$ cat src/rtl/ac_compressor_sequencer.sv
// ac_compressor_sequencer
//
// Sits between the AC mode/temperature controller and the compressor/fan
// drivers. It protects the compressor with a minimum off-time lockout, a
// minimum on-time, a fan pre-run before start and a fan purge after stop.
// While the compressor runs, the fan speed ramps one step at a time.
//
// Every output is a flop. Each flop is loaded from the next-state decode,
// so the outputs always match seq_state in the same cycle.
//
// Optional build macro: AC_SEQ_FAULT_EN adds the comp_fault input and the
// sticky fault_latched output.
module ac_compressor_sequencer #(
  parameter int MIN_OFF_CYCLES = 16,
  parameter int MIN_ON_CYCLES  = 32,
  parameter int PRERUN_CYCLES  = 4,
  parameter int RAMP_CYCLES    = 8,
  parameter int CNT_W          = 8
) (
  input  logic             clk,
  input  logic             reset,
  input  logic [2:0]       req_speed,
  input  logic [7:0]       req_heat,
`ifdef AC_SEQ_FAULT_EN
  input  logic             comp_fault,
  output logic             fault_latched,
`endif
  output logic [2:0]       fan_speed_out,
  output logic [7:0]       fan_heat_out,
  output logic             comp_on,
  output logic             busy,
  output logic [2:0]       seq_state
);

  typedef enum logic [2:0] {
    S_OFF     = 3'd0,
    S_LOCKOUT = 3'd1,
    S_PRERUN  = 3'd2,
    S_RUN     = 3'd3,
    S_PURGE   = 3'd4
  } state_t;

  // Counters are compared against "last cycle" values, so an N-cycle phase
  // ends when the counter reads N-1.
  localparam logic [CNT_W-1:0] OFF_LAST  = CNT_W'(MIN_OFF_CYCLES - 1);
  localparam logic [CNT_W-1:0] ON_LAST   = CNT_W'(MIN_ON_CYCLES - 1);
  localparam logic [CNT_W-1:0] PRE_LAST  = CNT_W'(PRERUN_CYCLES - 1);
  localparam logic [CNT_W-1:0] RAMP_LAST = CNT_W'(RAMP_CYCLES - 1);
  localparam logic [CNT_W-1:0] CNT_MAX   = {CNT_W{1'b1}};
  localparam logic [CNT_W-1:0] CNT_ONE   = {{(CNT_W-1){1'b0}}, 1'b1};

  state_t           state_q, state_d;
  logic [CNT_W-1:0] cnt_q, cnt_d;    // phase counter; acts as the on-counter in S_RUN
  logic [CNT_W-1:0] ramp_q, ramp_d;
  logic [2:0]       fan_q, fan_d;
  logic [7:0]       heat_q, heat_d;
  logic             comp_q, comp_d;
  logic             busy_q, busy_d;
  logic [2:0]       target_s;
  logic             fault_q, fault_d;
  logic             fault_in_s;

`ifdef AC_SEQ_FAULT_EN
  assign fault_in_s = comp_fault;
`else
  assign fault_in_s = 1'b0;
`endif

  // Fan target: the request clamped to 1..4; a zero request ramps down to 1.
  always_comb begin
    target_s = req_speed;
    if (req_speed == 3'd0) begin
      target_s = 3'd1;
    end else if (req_speed > 3'd4) begin
      target_s = 3'd4;
    end else begin
      target_s = req_speed;
    end
  end

  // Next-state, counter and registered-output decode.
  always_comb begin
    state_d = state_q;
    cnt_d   = cnt_q;
    ramp_d  = ramp_q;
    fan_d   = fan_q;
    heat_d  = 8'd0;
    comp_d  = 1'b0;
    busy_d  = 1'b1;
    fault_d = fault_q;

    case (state_q)
      S_LOCKOUT: begin
        if (cnt_q >= OFF_LAST) state_d = S_OFF;
        else                   state_d = S_LOCKOUT;
      end
      S_OFF: begin
        if ((req_speed != 3'd0) && !fault_q) state_d = S_PRERUN;
        else                                 state_d = S_OFF;
      end
      S_PRERUN: begin
        // The compressor never started, so an abort skips the lockout.
        if (req_speed == 3'd0)      state_d = S_OFF;
        else if (cnt_q >= PRE_LAST) state_d = S_RUN;
        else                        state_d = S_PRERUN;
      end
      S_RUN: begin
        if ((req_speed == 3'd0) && (cnt_q >= ON_LAST)) state_d = S_PURGE;
        else                                           state_d = S_RUN;
      end
      S_PURGE: begin
        if (cnt_q >= PRE_LAST) state_d = S_LOCKOUT;
        else                   state_d = S_PURGE;
      end
      default: state_d = S_LOCKOUT;
    endcase

    // A compressor fault bypasses min-on and purge and goes straight to lockout.
    if (fault_in_s && ((state_q == S_PRERUN) || (state_q == S_RUN))) begin
      state_d = S_LOCKOUT;
      fault_d = 1'b1;
    end else begin
      fault_d = fault_q;
    end

    // The phase counter restarts on every state change and saturates.
    if (state_d != state_q) begin
      cnt_d = {CNT_W{1'b0}};
    end else if (cnt_q != CNT_MAX) begin
      cnt_d = cnt_q + CNT_ONE;
    end else begin
      cnt_d = cnt_q;
    end

    case (state_d)
      S_RUN: begin
        comp_d = 1'b1;
        heat_d = req_heat;
        if (state_q != S_RUN) begin
          ramp_d = {CNT_W{1'b0}};
          fan_d  = 3'd1;
        end else if (ramp_q >= RAMP_LAST) begin
          ramp_d = {CNT_W{1'b0}};
          if (fan_q < target_s)      fan_d = fan_q + 3'd1;
          else if (fan_q > target_s) fan_d = fan_q - 3'd1;
          else                       fan_d = fan_q;
        end else begin
          ramp_d = ramp_q + CNT_ONE;
        end
      end
      S_PRERUN, S_PURGE: begin
        fan_d  = 3'd1;
        ramp_d = {CNT_W{1'b0}};
      end
      S_OFF: begin
        fan_d  = 3'd0;
        busy_d = 1'b0;
        ramp_d = {CNT_W{1'b0}};
      end
      default: begin
        fan_d  = 3'd0;
        ramp_d = {CNT_W{1'b0}};
      end
    endcase
  end

  // State, counter and output registers; reset starts a full lockout.
  always_ff @(posedge clk or posedge reset) begin
    if (reset) begin
      state_q <= S_LOCKOUT;
      cnt_q   <= {CNT_W{1'b0}};
      ramp_q  <= {CNT_W{1'b0}};
      fan_q   <= 3'd0;
      heat_q  <= 8'd0;
      comp_q  <= 1'b0;
      busy_q  <= 1'b1;
      fault_q <= 1'b0;
    end else begin
      state_q <= state_d;
      cnt_q   <= cnt_d;
      ramp_q  <= ramp_d;
      fan_q   <= fan_d;
      heat_q  <= heat_d;
      comp_q  <= comp_d;
      busy_q  <= busy_d;
      fault_q <= fault_d;
    end
  end

  assign fan_speed_out = fan_q;
  assign fan_heat_out  = heat_q;
  assign comp_on       = comp_q;
  assign busy          = busy_q;
  assign seq_state     = state_q;

`ifdef AC_SEQ_FAULT_EN
  assign fault_latched = fault_q;
`endif

endmodule

$ cat config.mk
export PLATFORM = ihp-sg13g2
export DESIGN_NAME = ac_compressor_sequencer
export DESIGN_NICKNAME = d
export VERILOG_FILES = /design/src/rtl/ac_compressor_sequencer.sv
export SDC_FILE = /design/constraint.sdc
export NUM_CORES = 1
export LEC_CHECK = 0
export ABC_AREA = 0
export BUFFER_PORTS_ARGS = -buffer_cell sg13g2_buf_4
export CAP_MARGIN = 20
export CORE_MARGIN = 17
export CORE_UTILIZATION = 49
export CTS_CLUSTER_DIAMETER = 100
export DETAILED_ROUTE_END_ITERATION = 12
export GPL_TIMING_DRIVEN = 0
export PLACE_DENSITY = 0.77
export RECOVER_POWER = 25
export SETUP_SLACK_MARGIN = 0.02
export SYNTH_ARGS = -nofsm -noshare
export SYNTH_HDL_FRONTEND = slang
export SYNTH_SLANG_ARGS = --single-unit
$ cat constraint.sdc
create_clock -name clk -period 1.2 [get_ports clk]
set_input_delay 0.18 -clock clk [delete_from_list [all_inputs] [get_ports clk]]
set_output_delay 0.18 -clock clk [all_outputs]
set_load 0.1 [all_outputs]
* Word-level counts from Yosys, hierarchy flattened
Index checks and enable logic that the tools add are counted.
** Storage, ports and cells
- Bits of input ports :: 13
- Output and inout port bits :: 16
- Register bits :: 32
- Logic and storage cells :: 60
** Operators by class
- Reductions and logical operators :: 8
- Eq/ne operators :: 12
- $add $sub $neg :: 4
- Muxes and demuxes :: 22
- Magnitude comparators :: 7
** Operators by type and width (number)
- 2-to-1 mux 8 bit :: 6
- 2-to-1 mux 3 bit :: 8
- adder 8 x 1 -> 8 bit, second input constant :: 2
- one-hot mux 3 bit (5 select lines) :: 1
- equality test 3 x 2 -> 1 bit, second input constant :: 4
- zero test 3 bit :: 3
- >= comparator 8 x 2 -> 1 bit, second input constant :: 1
- >= comparator 8 x 3 -> 1 bit, second input constant :: 1
- >= comparator 8 x 4 -> 1 bit, second input constant :: 1
- >= comparator 8 x 5 -> 1 bit, second input constant :: 1
- != test 8 bit, second input constant :: 1
- equality test 3 bit, second input constant :: 2
- one-hot mux 3 bit (2 select lines) :: 1
- 2-to-1 mux 1 bit :: 4
- 2-to-1 mux 2 bit :: 2
- != test 4 bit, second input constant :: 1
- adder 3 x 1 -> 3 bit, second input constant :: 1
- equality test 3 x 1 -> 1 bit, second input constant :: 1
- > comparator 3 bit :: 1
- > comparator 3 bit, second input constant :: 1
- < comparator 3 bit :: 1
- != test 3 x 2 -> 1 bit, second input constant :: 1
- != test 3 bit :: 1
- != test 3 bit, second input constant :: 1
- 6 further kinds :: 6

* Depth between registers and ports, before layout
Gate-level depths: netlist (run 1).
- Word-level depth :: 9
- Depth in mapped cells :: 7
- Gate-level depth less buffers :: 5

* Worst setup path after synthesis (run 1)
Ideal clock, no wire load.
- Path type :: register to register
- From :: register fan_q[0], in the netlist fan_speed_out[0]
- To :: register fan_q[2], in the netlist fan_speed_out[2]
- Path buffers :: 1
- Cell stages (with the launch flop) :: 7
- Required time :: 1.072 ns
- Slack :: -0.297 ns
- Arrival :: 1.368 ns
- Cell sequence :: dfrbpq_1 > buf_1 > nand3b_1 > o21ai_1 > a221oi_1 > mux2_1 > a21oi_1
** On the way
- Longest elaborated chain between the ends :: 6
- Elaborated cells on any way between the ends :: 11
** Ends and longest elaborated chain
- from (decl) :: line 55 : logic [2:0] fan_q, fan_d;
- from (signal assigned) :: line 182 : fan_q <= fan_d;
- subtractor 3 x 1 -> 3 bit :: line 145 : else if (fan_q > target_s) fan_d = fan_q - 3'd1;
- 2-to-1 mux 3 bit :: line 145
- 2-to-1 mux 3 bit :: line 144 : if (fan_q < target_s) fan_d = fan_q + 3'd1;
- 2-to-1 mux 3 bit :: line 142 : end else if (ramp_q >= RAMP_LAST) begin
- 2-to-1 mux 3 bit :: line 139 : if (state_q != S_RUN) begin
- one-hot mux 3 bit (2 select lines) :: line 135 : case (state_d)
Several ways; a longest one is shown, not always the timed one. The select of a mux whose other input is x is not followed.
A chain may end at the register's enable or synchronous reset.

* Worst setup path after layout (run 1)
- From :: register cnt_q[6]
- To :: register cnt_q[5]
** On the way
- Longest elaborated chain between the ends :: 6
- Elaborated cells on any way between the ends :: 14
** Ends and longest elaborated chain
- from (decl) :: line 53 : logic [CNT_W-1:0] cnt_q, cnt_d;
- from (signal assigned) :: line 171 : cnt_q <= {CNT_W{1'b0}};
- from (signal assigned) :: line 180 : cnt_q <= cnt_d;
- >= comparator 8 x 2 -> 1 bit or >= comparator 8 x 5 -> 1 bit (tied branches) :: line 104, 112, 108
- 2-to-1 mux 1 bit or logical AND 1 bit (tied branches) :: line 104, 108
- 2-to-1 mux 2 bit or 2-to-1 mux 3 bit (tied branches) :: line 103, 108
- one-hot mux 3 bit (5 select lines) :: line 92 : case (state_q)
- != test 3 bit :: line 127 : if (state_d != state_q) begin
- 2-to-1 mux 8 bit or nonzero test 2 bit (tied branches)
Several ways; a longest one is shown, not always the timed one.

==> impl_metrics.tcl, run 1 <==
set metrics [dict create \
    drv_fanout 0 \
    post-route-drc-count 0 \
    startpoint_type "register" \
    drt_iter0_drc 100 \
    cts_hold_buf 0 \
    cts_tree "done" \
    fin_ws_ns 0.00289 \
    gp_congestion 0.472 \
    status "completed" \
    place_inst 192 \
    clock_latency_ns 0.20 \
    design_area_sq_mm 0.00353 \
    setup_viol 0 \
    ys_top_cells_by_count "dfrbpq_1 (27), nor2b_1 (15), nor2_1 (13)" \
    start_util_pct 52.5 \
    avgSynthCellArea_sq_um 16.7 \
    dr.pass1.iters 4 \
    ant_nets 0 \
    final.setup.tns_ns 0 \
    yosys.cell_count.top_type "dfrbpq_1" \
    post-route-period-util_pct 99.8 \
    synth_warnings 1 \
    cp_max_fo 8 \
    placed_area_sq_mm 0.00309 \
    diodes 0 \
    worstSetupEndpointType "register" \
    period_needed_ns 1.20 \
    ys_seq_area_share_pct 51.4 \
    core_area_sq_mm 0.00490 \
    vdd_drop_max_uv 8630 \
    grt_pass1_wl_um 7600 \
    yosysTopAreaCell "dfrbpq_1" \
    ys.flop_type "dfrbpq_1" \
    port_buffers 28 \
    place_ws_ns -0.464 \
    die_w_um 106 \
    rows 18 \
    syn_inst 154 \
    power.leakage_nw 113 \
    cp.arrival_ns 1.28 \
    worstPathRequired_ns 1.28 \
    vias 1330 \
    wirelength_um 5070 \
    min_path_type "primary input to register" \
    ys_ff_latch 27 \
    grtUsageTotal_pct 6.12 \
    cts_buffers 5 \
    ios 29 \
    synthesis.area_sq_mm 0.00257 \
    wire_per_inst_um 22.7 \
    max_freq_mhz 835 \
    path_class "register to register" \
    n_fill_cell 231 \
    rsz0062_at_grt "true" \
    grt-ovfl-total 0 \
    layout.nets 235 \
    drt-vias-per-instance 5.96 \
    grt_pass1_vias 1243 \
    tap_cells 0 \
    slew_headroom_pct 88.8 \
    synth_nets 167 \
    max_cap_violations 0 \
    drv_slew 0 \
    cts.path.max_buffers 2 \
    hold_viol 0 \
    synth_top_area_share_pct 51.4 \
    worst_slew_pin_slew_ns 0.281 \
    cts_root_buf "buf_4" \
    synth.area.top_cells "dfrbpq_1 (51%), nor2b_1 (5.3%), o21ai_1 (3.9%)" \
    die_area_sq_mm 0.0113 \
    ys_types 33 \
    fin_cells 223 \
    clock-sinks 27 \
    areaGrowthSynthToFinish_pct 37.2 \
    cts-htree-levels 2 \
    powerDensity_mw_per_mm2 1070 \
    grt_antenna_before_repair 0 \
    clock-skew-final_ns 0.00719 \
    die_h_um 106 \
    grt_start_max_net_pins 9 \
    dp_hpwl_um 3510 \
    path_clk_slew_ns 0.05 \
    drive_gt1_share_pct 29.6 \
]
[registers in the layout, summed over array words and instances, names as in the netlist]
name and flops:
busy 1, fan_speed_out 3, ramp_q 3, comp_on 1, seq_state 3, cnt_q 8, fan_heat_out 8
[cell families (layout without fill, tap and decap cells)]
kind of cell / Yosys count / count (layout) / synth area share, %
flops: 27 / 27 / 51.4
compound gates: 28 / 28 / 11.4
xor+xnor: 6 / 6 / 3.39
simple gates: 78 / 78 / 28.7
mux: 1 / 1 / 0.705
buf+inv: 14 / 83 / 4.44
[critical path, stage by stage (launching register included)]
cell	delay, ns
dfrbpq_2	0.20
or4_1	0.22
buf_8	0.09
nor4_2	0.11
nor4_1	0.07
a221oi_1	0.10
buf_2	0.15
and3_1	0.14
[final timing paths]
check / end / slack, ns / depth (start not counted) / start
worst max register to register: cnt_q[5] / 0.003 / 7 / cnt_q[6]
worst max-delay path: cnt_q[5] / 0.003 / 7 / cnt_q[6]
worst min-delay path: fan_heat_out[3] / 0.13 / 2 / req_heat[3]
worst min register to register: ramp_q[0] / 0.31 / 1 / ramp_q[0]
max in group asynchronous: comp_on / 0.46 / 4 / reset
min in group asynchronous: ramp_q[1] / 0.61 / 4 / reset
[stage by stage]
| stage | power (mW) | hold WS [ns] | util (%) |
|---|---|---|---|
| finish | 3.76 | 0.131 | 72.0 |
| global route | 3.91 | 0.117 | 72.0 |
| CTS | 3.75 | 0.127 | 70.6 |
| detailed placement | 3.20 | 0.298 | 63.1 |
| global placement | 3.14 | 0.280 | 61.7 |
| floorplan | 2.80 | 0.270 | - |
[timing repair]
| item | in CTS | in global routing |
|---|---|---|
| setup endpoints to repair | 26 | 25 |
| gates cloned | 0 | 0 |
| pin swaps | 9 | 1 |
| gates resized for setup | 25 | 4 |
| setup buffers | 19 | 4 |
[layout make-up]
class / count / area [sq um] / area share (%)
clock buffers: 7 / 87.1 / 2.47
repair buffers: 61 / 764 / 21.6
inverters: 8 / 45.4 / 1.29
plain buffers: 6 / 127 / 3.60
flip-flops and latches: 27 / 1350 / 38.1
clock inverters: 1 / 5.44 / 0.154
multi-input cells: 113 / 1150 / 32.7
[layer usage]
| layer | wire length, um | track usage, % |
|---|---|---|
| Metal5 | 0 | 0 |
| Metal3 | 1830 | 7.76 |
| Metal4 | 126 | 0 |
| Metal2 | 3120 | 18.0 |
[power breakdown]
part | total (mW) | internal [mW] | switching, mW
clock | 0.366 | 0.175 | 0.191
sequential | 1.67 | 1.59 | 0.0836
combinational | 1.72 | 0.649 | 1.08
total | 3.76 | 2.41 | 1.35
[cells in the final DEF (no fill, tap or decap), types with 3 or more instances in the layout]
master	netlist	routed
nor2_1	13	13
buf_8	1	7
dfrbpq_1	27	14
and3_1	4	4
nand2_1	7	7
nor2b_1	15	15
and2_1	8	8
nor3_1	5	4
nand2b_1	4	4
nand3_1	8	8
o21ai_1	11	11
buf_1	2	29
dfrbpq_2	0	13
a221oi_1	3	3
inv_1	8	8
a21o_1	4	4
a21oi_1	8	8
xnor2_1	4	4
buf_4	1	33
Power figures use the tool's default switching activity.
==> inputs of run 2 (changes only) <==
--- a/config.mk
+++ b/config.mk
@@ -12,7 +12,9 @@
 export CORE_UTILIZATION = 49
 export CTS_CLUSTER_DIAMETER = 100
 export DETAILED_ROUTE_END_ITERATION = 12
+export GPL_ROUTABILITY_DRIVEN = 0
 export GPL_TIMING_DRIVEN = 0
+export MAX_ROUTING_LAYER = Metal4
 export PLACE_DENSITY = 0.77
 export RECOVER_POWER = 25
 export SETUP_SLACK_MARGIN = 0.02
==> impl_metrics.tcl, run 2 (same netlist as run 1, synthesis figures left out) <==
set metrics [dict create \
    status "completed" \
    die_area_sq_mm 0.0113 \
    wl_metal3_um 1810 \
    rsz0062_at_grt "true" \
    final_common_cell "buf_4" \
    drv_slew 0 \
    core_area_sq_mm 0.00490 \
    min_path_type "primary input to register" \
    wl_metal2_um 3090 \
    vdd_drop_max_uv 8630 \
    hold_viol 0 \
    grt_pass1_wl_um 7620 \
    post-route-period-util_pct 99.5 \
    grt_antenna_before_repair 0 \
    wl_metal4_um 157 \
    drv_fanout 0 \
    cts_hold_buf 0 \
    grt_start_max_net_pins 9 \
    clock-sinks 27 \
    cts_buffers 5 \
    crit_end "cnt_q[5]" \
    start_util_pct 52.5 \
    final.setup.tns_ns 0 \
    cts.path.max_buffers 2 \
    slew_headroom_pct 89.1 \
    cp_max_fo 8 \
    grt_pass1_vias 1245 \
    path_class "register to register" \
    path_clk_slew_ns 0.05 \
    port_buffers 28 \
    cts_root_buf "buf_4" \
    max_cap_violations 0 \
    vias 1317 \
    period_needed_ns 1.19 \
    drive_gt1_share_pct 29.6 \
    startpoint_type "register" \
    power.leakage_nw 113 \
    grt-ovfl-total 0 \
    worst_slew_pin_slew_ns 0.274 \
    post-route-util_pct 72.0 \
    r2r_cells 7 \
    post-route-drc-count 0 \
    ff2ff_setup_slack_ns 0.006 \
    whs_ns 0.132 \
    crit_path_start "cnt_q[6]" \
    dp_hpwl_um 3510 \
    ant_nets 0 \
    cp.arrival_ns 1.27 \
    wire_per_inst_um 22.7 \
    worstPathRequired_ns 1.28 \
    regToRegStartpoint "cnt_q[6]" \
    powerDensity_mw_per_mm2 1070 \
    areaGrowthSynthToFinish_pct 37.2 \
    dr.pass1.iters 4 \
    grtUsageTotal_pct 8.52 \
    setup_viol 0 \
    die_w_um 106 \
    drt_iter0_drc 93 \
    r2r_end "cnt_q[5]" \
    rows 18 \
    drt-vias-per-instance 5.91 \
    clock_latency_ns 0.20 \
    max_freq_mhz 838 \
    final_cell_mix "buf_4 (33), buf_1 (29), nor2b_1 (15)" \
    cts-htree-levels 2 \
    cts_tree "done" \
    clock-skew-final_ns 0.00700 \
    die_h_um 106 \
    worstSetupEndpointType "register" \
    wirelength_um 5050 \
    ios 29 \
    layout.nets 235 \
    diodes 0 \
    tap_cells 0 \
]
## run 2: cell counts in the layout (fill, tap and decap cells not counted)
No cell type changed its count.
## run 2: routing by layer
layer   vias up  global-route usage (%)  share of wire, %
Metal3       36                    7.76                36
Metal1      686                       -                 -
Metal2      595                    18.0                61
Metal4        0                       0               3.1
Metal5        -                       -                 0
## run 2: worst min-delay path by stage
stage | start | end | slack (ns) | cells after the start
after global placement | ramp_q[0] | ramp_q[0] | 0.28 | 1
after floorplan | req_heat[0] | fan_heat_out[0] | 0.27 | 1
after detailed placement | ramp_q[0] | ramp_q[0] | 0.30 | 1
after global routing | req_heat[3] | fan_heat_out[3] | 0.12 | 2
after CTS | req_heat[3] | fan_heat_out[3] | 0.13 | 2
final | req_heat[3] | fan_heat_out[3] | 0.13 | 2
## run 2: worst max-delay path, cell delays in order (launching register included)
cell,delay [ns]
dfrbpq_2,0.20
or4_1,0.22
buf_8,0.09
nor4_2,0.11
nor4_1,0.07
a221oi_1,0.10
buf_2,0.15
and3_1,0.14
## run 2: cell type report
type                       instances  area (sq um)
buffer                             6           127
clock buffer                       7          87.1
clock inverter                     1          5.44
fill                             231          1370
inverter                           8          45.4
multi-input combinational        113          1150
sequential                        27          1350
timing repair buffer              61           764
## run 2: what timing repair did
item	in CTS	in global routing
resized for setup	25	4
setup endpoints to repair	26	25
setup buffers	19	4
pin swaps	9	1
## run 2: power by group
part	switching, mW	internal (mW)	total [mW]
Clock	0.190	0.175	0.366
Combinational	1.07	0.649	1.72
Sequential	0.0836	1.59	1.67
## run 2: metrics by stage
| step | setup slack [ns] | std cells | instance area (sq um) | total power [mW] |
|---|---|---|---|---|
| floorplan | -0.0386 | 154 | 2610 | 2.80 |
| global placement | -0.151 | 182 | 3020 | 3.14 |
| detailed placement | -0.464 | 192 | 3090 | 3.20 |
| CTS | 0.00450 | 219 | 3460 | 3.75 |
| global route | -0.0646 | 223 | 3530 | 3.91 |
| finish | 0.00614 | 223 | 3530 | 3.76 |
==> inputs of run 3 (changes only) <==
--- a/config.mk
+++ b/config.mk
@@ -13,7 +13,6 @@
 export CTS_CLUSTER_DIAMETER = 100
 export DETAILED_ROUTE_END_ITERATION = 12
 export GPL_ROUTABILITY_DRIVEN = 0
-export GPL_TIMING_DRIVEN = 0
 export MAX_ROUTING_LAYER = Metal4
 export PLACE_DENSITY = 0.77
 export RECOVER_POWER = 25
==> impl_metrics.tcl, run 3 (same netlist as run 1, synthesis figures left out) <==
set metrics [dict create \
    ff2ff_setup_slack_ns 0.04 \
    rows 18 \
    r2r_end "fan_speed_out[0]" \
    ant_nets 0 \
    areaGrowthSynthToFinish_pct 24.5 \
    min_path_type "primary input to register" \
    layout.nets 219 \
    whs_ns 0.133 \
    post-route-util_pct 65.4 \
    drt-vias-per-instance 5.92 \
    wirelength_um 4500 \
    powerDensity_mw_per_mm2 1100 \
    drv_slew 0 \
    path_delay_family "simple AND/OR/NAND/NOR gates" \
    slowest_stage "or4_1" \
    path_clk_slew_ns 0.05 \
    drt_iter0_drc 84 \
    cts.path.max_buffers 2 \
    dp_hpwl_um 3510 \
    slew_headroom_pct 91.5 \
    post-route-drc-count 0 \
    core_area_sq_mm 0.00490 \
    hp-start "req_heat[1]" \
    ios 29 \
    post-route-period-util_pct 96.8 \
    wl_metal2_um 2780 \
    crit_path_start "cnt_q[7]" \
    cts_hold_buf 0 \
    top_layer_used "Metal4" \
    clock_latency_ns 0.19 \
    cts_tree "done" \
    grt_pass1_wl_um 7280 \
    tap_cells 0 \
    setup_viol 0 \
    cp.arrival_ns 1.23 \
    regToRegStartpoint "cnt_q[7]" \
    rsz0062_at_grt "true" \
    crit_buf_inv 1 \
    fin_cells 207 \
    max_cap_violations 0 \
    grt-ovfl-total 0 \
    final_common_cell "buf_4" \
    final_cell_mix "buf_4 (32), buf_1 (22), dfrbpq_1 (19)" \
    startpoint_type "register" \
    whs_path_depth 2 \
    clock-sinks 27 \
    worstSetupEndpointType "register" \
    worst_slew_pin_slew_ns 0.213 \
    die_h_um 106 \
    period_needed_ns 1.16 \
    die_w_um 106 \
    cts_root_buf "buf_4" \
    port_buffers 28 \
    worstPathRequired_ns 1.27 \
    max_freq_mhz 861 \
    wl_metal4_um 110 \
    n_fill_cell 254 \
    wl_metal3_um 1610 \
    place_inst 197 \
    vdd_drop_max_uv 10400 \
    grt_start_max_net_pins 9 \
    cts_buffers 5 \
    drive_gt1_share_pct 25.1 \
    cts-htree-levels 2 \
    path_cells "or4_1 > buf_2 > nor4_1 > and2_1 > o21ai_1 > a22oi_1" \
    grtUsageTotal_pct 8.04 \
    start_util_pct 52.5 \
    report.power.total_mw 3.52 \
    vias 1226 \
    diodes 0 \
    cp_slowest_stage_delay_ns 0.23 \
    grt_pass1_vias 1262 \
    wire_per_inst_um 21.7 \
    grt_antenna_before_repair 0 \
    holdPathEnd "fan_heat_out[1]" \
    hold_viol 0 \
    clock-skew-final_ns 0.00552 \
    r2r_cells 6 \
    cp_max_fo 5 \
    path_class "register to register" \
    dr.pass1.iters 4 \
    die_area_sq_mm 0.0113 \
    status "completed" \
    power.leakage_nw 124 \
    design_area_sq_mm 0.00320 \
    drv_fanout 0 \
    placed_area_sq_mm 0.00307 \
]
==> run 3: final cells by class <==
| type | count | area, sq um | share of cell area [%] |
|---|---|---|---|
| timing repair buffer | 51 | 579 | 18.1 |
| clock buffer | 7 | 87.1 | 2.72 |
| clock inverter | 1 | 5.44 | 0.170 |
| sequential | 27 | 1340 | 41.8 |
| multi-input combinational | 113 | 1150 | 35.9 |
| inverter | 8 | 43.5 | 1.36 |
==> run 3: metal layers <==
layer	GRT usage [%]	vias up
Metal1	-	649
Metal2	16.6	554
Metal3	7.62	23
Metal4	0	0
Metal5	-	-
==> run 3: worst max path at each step <==
stage	endpoint	slack, ns	depth (start not counted)
floorplan	fan_speed_out[2]	-0.04	6
finish	fan_speed_out[0]	0.04	6
CTS	cnt_q[4]	0.03	7
global placement	cnt_q[5]	0.05	6
detailed placement	cnt_q[4]	0.03	6
global route	cnt_q[7]	-0.03	6
==> run 3: timing repair <==
item | 4_1_cts | 5_1_grt
endpoints found under the setup margin | 2 | 19
setup buffers | 0 | 2
pin swaps | 1 | 5
gates resized for setup | 0 | 7
hold endpoints to repair | 0 | 0
==> run 3: per-stage QoR <==
step                      setup TNS [ns]  worst slack, ns
after floorplan                  -0.0386          -0.0386
after global placement                 0           0.0488
after detailed placement               0           0.0337
after CTS                              0           0.0342
after global routing              -0.134          -0.0319
final                                  0           0.0382
==> run 3: power breakdown <==
part,switching [mW],internal (mW)
Combinational,0.982,0.488
Sequential,0.110,1.58
Clock,0.187,0.175
==> run 3: worst register-to-register path: cells and delay by family, from the launching register on <==
family	cells	stage delay, ns
AOI/OAI and AO/OA	2	0.14
buffers and inverters	1	0.11
DFF	1	0.20
and+or+nand+nor	3	0.59
